`config.mk`:
```
export PLATFORM = ihp-sg13g2
export DESIGN_NAME = pulse_monitor
export DESIGN_NICKNAME = d
export VERILOG_FILES = /design/src/rtl/pulse_monitor.sv
export SDC_FILE = /design/constraint.sdc
export NUM_CORES = 1
export LEC_CHECK = 0
export ABC_AREA = 1
export BUFFER_PORTS_ARGS = -buffer_cell sg13g2_buf_2
export CORE_MARGIN = 20
export CORE_UTILIZATION = 30
export DETAILED_ROUTE_END_ITERATION = 10
export SYNTH_ARGS = -nofsm -noshare
export SYNTH_HDL_FRONTEND = slang
export SYNTH_SLANG_ARGS = --single-unit
```
`constraint.sdc`:
```
create_clock -name Clock -period 1.5 [get_ports Clock]
set_input_delay 0.225 -clock Clock [delete_from_list [all_inputs] [get_ports Clock]]
set_output_delay 0.225 -clock Clock [all_outputs]
set_load 0.1 [all_outputs]
```
`src/rtl/pulse_monitor.sv`:
```
`default_nettype none
// ============================================================================
// Module      : pulse_monitor
// Description : Receive-side checker for a periodic low-pulse waveform.
//               Measures falling-edge-to-falling-edge period and low width,
//               compares them with the expected values, tracks lock and
//               flags mismatches and loss of signal.
// Revision    : 1.0 - initial release
// ============================================================================
module pulse_monitor #(
    parameter int W          = 16,
    parameter int PERIODO    = 500,
    parameter int LARGURA    = 70,
    parameter int TOL        = 0,
    parameter int LOCK_COUNT = 3,
    parameter int TIMEOUT    = 1023
) (
    input  logic         Clock,
    input  logic         Reset,
    input  logic         Entrada,
    output logic [W-1:0] Periodo,
    output logic [W-1:0] Largura,
    output logic         Valido,
    output logic         Travado,
    output logic         Erro
);

    // Match counter only needs to reach LOCK_COUNT
    localparam int c_MW = (LOCK_COUNT < 1) ? 1 : $clog2(LOCK_COUNT + 1);

    localparam logic [W-1:0]    c_PER     = W'(PERIODO);
    localparam logic [W-1:0]    c_LAR     = W'(LARGURA);
    localparam logic [W-1:0]    c_TOL     = W'(TOL);
    localparam logic [W-1:0]    c_TIMEOUT = W'(TIMEOUT);
    localparam logic [c_MW-1:0] c_LOCK    = c_MW'(LOCK_COUNT);

    localparam logic [1:0] c_BUSCA     = 2'd0;
    localparam logic [1:0] c_MED_BAIXO = 2'd1;
    localparam logic [1:0] c_MED_ALTO  = 2'd2;

    logic            r_s1;
    logic            r_s2;
    logic            r_s3;
    logic [1:0]      r_state;
    logic [W-1:0]    r_cnt;
    logic [W-1:0]    r_larg;
    logic [c_MW-1:0] r_match;

    logic            w_fall;
    logic            w_rise;
    logic            w_timeout;
    logic            w_ok;
    logic [c_MW-1:0] w_match_inc;

    // Distance between two unsigned values without wrap-around
    function automatic logic [W-1:0] f_absdiff(input logic [W-1:0] a, input logic [W-1:0] b);
        return (a >= b) ? (a - b) : (b - a);
    endfunction

    assign w_fall      = r_s3 & ~r_s2;
    assign w_rise      = ~r_s3 & r_s2;
    assign w_timeout   = (r_state != c_BUSCA) && (r_cnt == c_TIMEOUT) && !w_fall && !w_rise;
    assign w_ok        = (f_absdiff(r_cnt, c_PER) <= c_TOL) && (f_absdiff(r_larg, c_LAR) <= c_TOL);
    assign w_match_inc = (r_match >= c_LOCK) ? c_LOCK : (r_match + 1'b1);

    // Two-flop synchronizer plus one delay stage for edge detection; idles high
    always_ff @(posedge Clock) begin
        if (Reset) begin
            r_s1 <= 1'b1;
            r_s2 <= 1'b1;
            r_s3 <= 1'b1;
        end else begin
            r_s1 <= Entrada;
            r_s2 <= r_s1;
            r_s3 <= r_s2;
        end
    end

    // Cycles elapsed since the last falling edge; parked at zero while hunting
    always_ff @(posedge Clock) begin
        if (Reset) begin
            r_cnt <= '0;
        end else if (w_fall) begin
            r_cnt <= W'(1);
        end else if (r_state == c_MED_BAIXO || r_state == c_MED_ALTO) begin
            r_cnt <= (r_cnt == {W{1'b1}}) ? r_cnt : (r_cnt + 1'b1);
        end else begin
            r_cnt <= '0;
        end
    end

    // Measurement FSM, match tracking and registered outputs
    always_ff @(posedge Clock) begin
        if (Reset) begin
            r_state <= c_BUSCA;
            r_larg  <= '0;
            r_match <= '0;
            Periodo <= '0;
            Largura <= '0;
            Valido  <= 1'b0;
            Travado <= 1'b0;
            Erro    <= 1'b0;
        end else begin
            Valido <= 1'b0;
            Erro   <= 1'b0;
            if (w_timeout) begin
                // Signal lost: drop lock and hunt for the next falling edge
                Erro    <= 1'b1;
                Travado <= 1'b0;
                r_match <= '0;
                r_state <= c_BUSCA;
            end else begin
                case (r_state)
                    c_BUSCA: begin
                        if (w_fall) begin
                            r_state <= c_MED_BAIXO;
                        end
                    end
                    c_MED_BAIXO: begin
                        if (w_rise) begin
                            r_larg  <= r_cnt;
                            r_state <= c_MED_ALTO;
                        end
                    end
                    c_MED_ALTO: begin
                        if (w_fall) begin
                            // Period complete; the next one already started
                            Periodo <= r_cnt;
                            Largura <= r_larg;
                            Valido  <= 1'b1;
                            r_state <= c_MED_BAIXO;
                            if (w_ok) begin
                                r_match <= w_match_inc;
                                Travado <= (w_match_inc == c_LOCK);
                            end else begin
                                Erro    <= 1'b1;
                                r_match <= '0;
                                Travado <= 1'b0;
                            end
                        end
                    end
                    default: begin
                        r_state <= c_BUSCA;
                    end
                endcase
            end
        end
    end

endmodule
`default_nettype wire
```
==> run summary, run 1 <==
## Timing
• endpoints failing hold: 0
• Final Critical Period: 1320 ps
• number of max-fanout violations in the final report: 1
• transition time at the pin with the least slew margin: 236 ps
• Fmax: 758 MHz
• worst hold slack: 75.1 ps
• Fin Clk Skew: 12.4 ps
• number of setup violations in the final report: 0
• final-report max-slew violation count: 0
• Fin Setup TNS: 0 ps
• headroom to the max-slew limit: 90.6%
• final cycle utilization of the critical path: 87.9%

## Detailed routing
• total DRC errors in the routed layout: 0
• length of the first detailed-routing pass in iterations: 4
• Detailed Route Iter0 Violations: 100
• total routed wirelength: 10900 um
• ratio of routed vias to standard cells: 5.29
• DR vias: 2650
• WL per Instance: 21.7 um
• antenna-violating nets left: 0

## Synthesis
• Avg Synthesized Cell Area: 16.8 um^2
• Unique masters post-synth: 24
• total of warnings raised by yosys: 1
• fraction of synthesized cell area taken by the top area cell type: 61.2%
• largest area contributor in the netlist: dfrbpq_1
• most used standard cell by instance count after synthesis: dfrbpq_1
• post-synthesis cell area: 5930 um^2
• portion of the post-synthesis area used by sequential elements: 61.2%
• top post-synthesis cells by area: dfrbpq_1 61%, a21oi_1 9.0%, o21ai_1 7.7%
• dominant register cell in the synthesized netlist: dfrbpq_1
• cell count after synthesis: 352
• FF+latch count, synth: 74
• ranking of synthesized cells by instance count: 74 x dfrbpq_1, 59 x a21oi_1, 50 x o21ai_1, 46 x inv_1, 35 x nand2_1

## Die
• starting density of the core: 31.1%
• floorplan die area: 32600 um^2
• well-tap cell count: 0
• Floorplan Core Area: 19100 um^2
• total I/O pin count: 38
• standard-cell row count: 36
• Die H: 181 um
• horizontal extent of the die: 181 um

## Outcome
• violations in the final reports: max-fanout violations
• status: finished, violations left

## Setup path
• start point of the critical path: r_cnt[8]
• most numerous cell on the critical path: nand2_1
• Top delay family on crit path: simple AND/OR/NAND/NOR gates
• largest stage delay on the critical path: 230 ps
• WP data arrival: 1480 ps
• Crit Path Max Fanout: 6
• Worst path slowest cell: dfrbpq_2
• worst flop-to-flop path startpoint: r_cnt[8]
• reg-to-reg setup timing slack: 180 ps
• type of element capturing the critical path: register
• data required time of the worst path: 1660 ps
• CP startpoint kind: register
• Setup Crit Path Kind: register to register
• cells along the critical path: nand2_2 > nor2b_2 > nand2_1 > nor3_2 > nand4_1 > buf_2 > buf_1 > nand2_1 > nand2_1 > a21oi_1
• CP bufs+invs: 2

## Cells and area
• share of layout cells above drive strength 1: 14.2%
• synth-to-layout area growth: 30.0%
• summed area of non-filler cells in the final layout: 7710 um^2
• nets@finish: 500
• post-layout instance count excluding filler cells: 501
• number of antenna diodes: 0

## Placed design
• IO buf count: 37
• Final Wtd Congestion: 0.489
• HPWL after DPL: 8500 um
• number of cells in the design after placement: 476
• placed inst area: 6900 um^2

## Pwr
• leakage power total: 746 nW
• Final Power: 5.02 mW
• worst-case vdd ir drop: 12.4 mV
• ratio of total power to cell area: 651 nW/um^2

## Global routing
• first-pass GRT wire length: 17000 um
• gr usage total: 4.64%
• largest net degree at the start of global routing: 17
• grt ovf: 0
• number of antenna violations at the first check in global routing: 0
• via count of the first global-routing pass: 2675

## CTS
• worst skew pair latency: 300 ps
• clock tree from TritonCTS: done
• CTS clock-pin slew for the worst setup and hold paths: 30 ps
• cts-stage hold buffer count: 0
• Num CTS Buffers: 17
• maximum root-to-sink buffer count: 2
• sink count of the clock tree: 74
• CTS H-Tree Depth: 4
• root buffer selected by CTS: buf_8

## Worst hold path
• beginning of the worst hold path: Reset
• Tightest Hold Check Type: input pin to register

## Run
• max-capacitance violation count: 0

==> kinds of logic after synthesis <==
family / synth area share (%)
AO/OA/AOI/OAI: 16.7
buffers and inverters: 6.61
AND/OR/NAND/NOR: 14.9
flip-flops: 61.2
other: 0.122
XOR/XNOR: 0.245
multiplexers: 0.306
==> worst paths after layout <==
kind                                 end  cells after the start
worst max-delay path            r_cnt[3]                     10
worst min register to register      r_s2                      1
worst min-delay path            r_cnt[0]                      2
worst max register to register  r_cnt[3]                     10
==> stage by stage <==
stage | setup WS [ps] | util [%]
floorplan | 345 | -
global placement | 127 | 36.2
detailed placement | 91.9 | 36.2
CTS | 56.0 | 40.3
global route | -19.4 | 40.4
finish | 181 | 40.4
==> sequential cells by signal (all words and copies together) (netlist names) <==
signal,cells
r_s3,1
r_larg,16
Travado,1
r_match,2
r_s1,1
Valido,1
Erro,1
r_cnt,16
r_s2,1
r_state,2
Largura,16
Periodo,16
==> layout by cell type (no fill, tap or decap), types with 5 or more instances in the layout <==
| cell type | synthesis | routed |
|---|---|---|
| o21ai_1 | 50 | 50 |
| nand2_1 | 35 | 35 |
| a21oi_1 | 59 | 59 |
| nor2_1 | 17 | 17 |
| dfrbpq_1 | 74 | 72 |
| nand4_1 | 7 | 7 |
| nand2b_1 | 5 | 5 |
| nand3_1 | 8 | 8 |
| inv_1 | 46 | 52 |
| buf_2 | 2 | 41 |
| buf_16 | 0 | 16 |
| nor2b_1 | 10 | 10 |
| buf_1 | 15 | 29 |
| tiehi | 1 | 74 |
==> timing repair <==
item                                    4_1_cts  5_1_grt
resized for setup                             0        3
endpoints found under the setup margin        0       12
setup buffers                                 0        2
==> cell type report <==
| cell class | instances | area (um^2) |
|---|---|---|
| clock buffer | 17 | 749 |
| clock inverter | 6 | 32.7 |
| fill | 1198 | 11400 |
| inverter | 46 | 250 |
| multi-input combinational | 213 | 1910 |
| sequential | 74 | 3630 |
| tie | 74 | 537 |
| timing repair buffer | 71 | 597 |
==> routing by layer <==
metal   GRT usage, %  up-vias  wire (um)
Metal1             -     1449          -
Metal2          12.4     1173       6340
Metal3          6.81       28       4420
Metal4             0        0        130
Metal5             0        -          0
==> report_power, final <==
group | internal, mW | switching [mW]
combinational | 0.0170 | 0.0582
sequential | 2.68 | 0.00358
clock | 1.61 | 0.655
No activity file was read; power rests on OpenSTA's default activity.
==> run 2: changes to the inputs <==
RECOVER_POWER = 50   (was unset)
==> run summary, run 2 (same netlist as run 1, synthesis figures left out) <==
## Setup path
• cells along the critical path: inv_1 > nor2_1 > inv_1 > nor2_1 > buf_1 > buf_1 > o21ai_1 > a21oi_1
• Worst path slowest cell: buf_1
• WP data arrival: 1500 ps, +20 ps
• largest stage delay on the critical path: 200 ps, -30 ps
• data required time of the worst path: 1670 ps, about the same
• Crit Path Max Fanout: 8, +2
• Setup Crit Path Kind: register to register
• CP startpoint kind: register
• type of element capturing the critical path: register

## Timing
• Final Critical Period: 1330 ps, +8.83 ps
• worst hold slack: 90.5 ps, +15.4 ps
• number of setup violations in the final report: 0, unchanged
• headroom to the max-slew limit: 82.9%, -7.7 points
• final cycle utilization of the critical path: 88.5%, +0.59 points
• final-report max-slew violation count: 0, unchanged
• number of max-fanout violations in the final report: 1, unchanged
• Fin Clk Skew: 12.4 ps, -0.0294 ps
• Fmax: 753 MHz, -0.67%
• transition time at the pin with the least slew margin: 429 ps, +193 ps
• endpoints failing hold: 0, unchanged
• minimum setup slack in the final design: 172 ps, -8.83 ps

## Detailed routing
• length of the first detailed-routing pass in iterations: 4, unchanged
• DR vias: 2645, -0.19%
• WL per Instance: 21.6 um, -0.83%
• total DRC errors in the routed layout: 0, unchanged
• ratio of routed vias to standard cells: 5.28, -0.19%
• top routing layer in use: Metal4
• total routed wirelength: 10800 um, -0.83%
• DRT Metal2 WL: 6180 um, -2.6%
• Detail Route Metal3 WL: 4400 um, -0.41%
• Detailed Route Iter0 Violations: 93, -7.0%
• Metal4 wire len: 223 um, +72%
• antenna-violating nets left: 0, unchanged

## Global routing
• grt ovf: 0, unchanged
• gr usage total: 4.64%, unchanged
• first-pass GRT wire length: 17000 um, unchanged
• number of antenna violations at the first check in global routing: 0, unchanged
• largest net degree at the start of global routing: 17, unchanged
• via count of the first global-routing pass: 2675, unchanged

## Die
• Floorplan Core Area: 19100 um^2, unchanged
• well-tap cell count: 0, unchanged
• standard-cell row count: 36, unchanged
• Die H: 181 um, unchanged
• floorplan die area: 32600 um^2, unchanged
• total I/O pin count: 38, unchanged
• horizontal extent of the die: 181 um, unchanged
• starting density of the core: 31.1%, unchanged

## Cells and area
• commonest cells after routing, fill and taps aside: 74 x tiehi, 72 x dfrbpq_1, 67 x buf_1, 59 x a21oi_1, 52 x inv_1
• share of layout cells above drive strength 1: 6.39%, -7.8 points
• most frequent standard cell in the layout excluding fill and tap cells: tiehi
• sequential cell area: 3630 um^2, unchanged
• synth-to-layout area growth: 28.7%
• number of antenna diodes: 0, unchanged
• fill cell instance count of the final layout: 1211, +1.1%
• nets@finish: 500, unchanged
• end-of-flow core utilization: 40.0%, -0.41 points
• area of combinational cells with multiple inputs: 1910 um^2, -0.19%

## Run
• max-capacitance violation count: 0, unchanged

## CTS
• CTS H-Tree Depth: 4, unchanged
• clock tree from TritonCTS: done
• CTS clock-pin slew for the worst setup and hold paths: 30 ps, about the same
• Num CTS Buffers: 17, unchanged
• maximum root-to-sink buffer count: 2, unchanged
• sink count of the clock tree: 74, unchanged
• root buffer selected by CTS: buf_8
• worst skew pair latency: 300 ps, about the same

## Pwr
• Final Power: 5.02 mW, about the same
• leakage power total: 746 nW, about the same
• ratio of total power to cell area: 658 nW/um^2, +1.0%
• worst-case vdd ir drop: 11.5 mV, -7.7%

## Outcome
• status: finished, violations left
• violations in the final reports: max-fanout violations

## Placed design
• IO buf count: 37, unchanged
• HPWL after DPL: 8500 um, unchanged
• Final Wtd Congestion: 0.489, unchanged
• post-placement worst setup slack: 91.9 ps, unchanged

## Worst hold path
• Tightest Hold Check Type: input pin to register

run 2: power breakdown:
group / total [mW] / switching, mW / internal [mW]
combinational: 0.0741 / 0.0579 / 0.0161
clock: 2.26 / 0.656 / 1.61
sequential: 2.68 / 0.00346 / 2.68
run 2: layout make-up:
cell class                 instances  share of cell area [%]
sequential                        74                    47.6
clock buffer                      17                    9.82
clock inverter                     6                   0.428
tie                               74                    7.04
timing repair buffer              71                    6.85
multi-input combinational        213                    25.0
inverter                          46                    3.28
run 2: metrics by stage:
stage | cell area (um^2) | setup TNS (ps) | instances
global route | 7630 | -23.4 | 501
floorplan | 6460 | 0 | 425
detailed placement | 6900 | 0 | 476
global placement | 6900 | 0 | 476
finish | 7630 | 0 | 501
CTS | 7680 | 0 | 499
run 2: worst paths after layout:
| path | from | endpoint | slack [ps] | cells past startpoint |
|---|---|---|---|---|
| worst max-delay path | r_s3 | Periodo[9] | 170 | 8 |
| worst min-delay path | Entrada | r_s1 | 90 | 2 |
| worst max register to register | r_s3 | Periodo[9] | 170 | 8 |
| worst min register to register | r_s1 | r_s2 | 280 | 1 |
run 2: routing by layer:
metal	global-route usage (%)	vias up
Metal4	0	0
Metal1	-	1447
Metal2	12.4	1164
Metal5	0	-
Metal3	6.81	34
run 2: worst max-delay path, delay by kind of cell (launching register included):
family | cells | cell delay (ps)
compound gates | 2 | 170
buf+inv | 4 | 550
flops | 1 | 170
simple gates | 2 | 330
run 2: what timing repair did:
item / in CTS / in global routing
hold buffers: 0 / 0
setup buffers: 0 / 2
gates resized for setup: 0 / 3
setup endpoints to repair: 0 / 12
==> run 3: changes to the inputs <==
CELL_PAD_IN_SITES_DETAIL_PLACEMENT = 1   (was unset)
CELL_PAD_IN_SITES_GLOBAL_PLACEMENT = 2   (was unset)
PLACE_DENSITY_LB_ADDON = 0.1   (was unset)
==> run summary, run 3 (same netlist as run 1, synthesis figures left out) <==
## Timing
• endpoints failing hold: 0, unchanged
• Fin Clk Skew: 6.64 ps, -5.74 ps
• RSZ-0062 raised after global routing: false
• final cycle utilization of the critical path: 88.3%, -0.28 points
• transition time at the pin with the least slew margin: 433 ps, +4.26 ps
• Fmax: 755 MHz, +0.31%
• number of setup violations in the final report: 0, unchanged
• headroom to the max-slew limit: 82.7%, -0.17 points
• worst hold slack: 101 ps, +10.9 ps
• number of max-fanout violations in the final report: 1, unchanged
• final-report max-slew violation count: 0, unchanged
• Final Critical Period: 1320 ps, -4.15 ps
• Fin Setup TNS: 0 ps, unchanged

## Detailed routing
• ratio of routed vias to standard cells: 5.15, -2.5%
• total DRC errors in the routed layout: 0, unchanged
• DRT Metal2 WL: 6680 um, +8.2%
• Metal4 wire len: 76 um, -66%
• Detail Route Metal3 WL: 5340 um, +21%
• antenna-violating nets left: 0, unchanged
• Detailed Route Iter0 Violations: 93, unchanged
• WL per Instance: 23.9 um, +11%
• length of the first detailed-routing pass in iterations: 4, unchanged
• DR vias: 2610, -1.3%
• total routed wirelength: 12100 um, +12%

## Setup path
• type of element capturing the critical path: register
• Setup Crit Path Kind: register to register
• cell depth of the worst flop-to-flop path: 10, +2
• reg-to-reg setup timing slack: 180 ps, about the same
• data required time of the worst path: 1670 ps, about the same
• WP data arrival: 1500 ps, about the same
• Reg2Reg Capture Point: r_cnt[6]
• Crit Path Max Fanout: 5, -3
• CP startpoint kind: register
• worst flop-to-flop path startpoint: r_cnt[0]

## Die
• Floorplan Core Area: 19100 um^2, unchanged
• total I/O pin count: 38, unchanged
• Die H: 181 um, unchanged
• floorplan die area: 32600 um^2, unchanged
• standard-cell row count: 36, unchanged
• starting density of the core: 31.1%, unchanged
• horizontal extent of the die: 181 um, unchanged
• well-tap cell count: 0, unchanged

## Placed design
• IO buf count: 37, unchanged
• Final Wtd Congestion: 0.486, -0.61%
• number of cells in the design after placement: 483, +1.5%
• HPWL after DPL: 9600 um, +13%

## Cells and area
• commonest cells after routing, fill and taps aside: 74 x dfrbpq_1, 74 x tiehi, 73 x buf_1, 59 x a21oi_1, 52 x inv_1
• post-layout instance count excluding filler cells: 507, +1.2%
• share of layout cells above drive strength 1: 6.11%, -0.27 points
• number of antenna diodes: 0, unchanged
• fill cell instance count of the final layout: 1357, +12%
• nets@finish: 506, +1.2%
• synth-to-layout area growth: 29.6%

## CTS
• sink count of the clock tree: 74, unchanged
• maximum root-to-sink buffer count: 2, unchanged
• cts-stage hold buffer count: 0, unchanged
• worst skew pair latency: 300 ps, about the same
• root buffer selected by CTS: buf_8
• Num CTS Buffers: 17, unchanged
• CTS clock-pin slew for the worst setup and hold paths: 30 ps, about the same
• CTS H-Tree Depth: 4, unchanged
• clock tree from TritonCTS: done

## Outcome
• violations in the final reports: max-fanout violations
• status: finished, violations left

## Global routing
• via count of the first global-routing pass: 2947, +10%
• grt ovf: 0, unchanged
• first-pass GRT wire length: 19500 um, +14%
• largest net degree at the start of global routing: 17, unchanged
• gr usage total: 5.29%, +0.66 points
• number of antenna violations at the first check in global routing: 0, unchanged

## Worst hold path
• Hold Path Stages: 2, unchanged
• Tightest Hold Check Type: input pin to register
• endpoint of the worst hold path: r_s1
• beginning of the worst hold path: Entrada

## Pwr
• worst-case vdd ir drop: 5.46 mV, -52%
• leakage power total: 705 nW, -5.5%
• ratio of total power to cell area: 656 nW/um^2, -0.16%

## Run
• max-capacitance violation count: 0, unchanged

## run 3: cell types whose count changed in the layout (fill, tap and decap cells not counted)
cell	previous run	this run
nor2_2	2	3
nor2_1	18	17
nand2_1	35	34
nor3_1	2	3
buf_1	67	73
nor3_2	2	1
nand2_2	4	5
buf_2	4	3
dfrbpq_2	2	0
buf_8	1	2
dfrbpq_1	72	74
## run 3: per-stage QoR
step / total power [mW] / util (%) / instance area, um^2 / worst slack [ps]
after global placement: 2.78 / 36.5 / 6970 / 122
after CTS: 5.10 / 40.6 / 7750 / 81.0
after detailed placement: 2.78 / 36.5 / 6970 / 105
final: 5.04 / 40.3 / 7680 / 176
after global routing: 5.19 / 40.3 / 7680 / 17.9
after floorplan: 2.75 / - / 6460 / 345
## run 3: how the worst max path moves through the flow
stage                         from    endpoint  slack (ps)  depth (start not counted)
after CTS                 r_cnt[0]   r_cnt[10]          80                          9
after detailed placement  r_cnt[0]    r_cnt[6]         100                          9
final                     r_cnt[0]    r_cnt[6]         180                         10
after floorplan           r_cnt[8]   r_cnt[10]         340                          9
after global routing      r_cnt[0]    r_cnt[0]          20                         10
after global placement    r_cnt[0]  r_match[0]         120                          8
## run 3: critical path, stage by stage, from the launching register on
cell,delay [ps]
dfrbpq_1,270
nand2_2,100
nor2_2,110
nand2_2,90
nor3_2,120
nand4_1,110
buf_2,110
buf_1,120
nand3_1,70
nand2_1,50
nor2b_1,60
## run 3: where the power goes
group / internal [mW] / switching (mW)
combinational: 0.0156 / 0.0589
sequential: 2.67 / 0.00381
clock: 1.61 / 0.684
total: 4.30 / 0.746
## run 3: cell type report
cell class	count	area [um^2]	area share, %
clock buffers	17	749	9.75
clock inverters	6	32.7	0.425
inverters	46	250	3.26
multi-input cells	213	1910	24.8
flip-flops and latches	74	3630	47.2
tie cells	74	537	6.99
repair buffers	77	581	7.56
## run 3: timing repair
| item | 4_1_cts | 5_1_grt |
|---|---|---|
| endpoints found under the setup margin | 0 | 13 |
| gates resized for setup | 0 | 1 |
| setup buffers | 0 | 1 |
## run 3: layer usage
layer,share of wire [%],up-vias,GRT usage [%]
Metal2,55,1145,13.4
Metal1,-,1454,-
Metal3,44,11,8.37
Metal4,0.63,0,0
Metal5,0,-,0
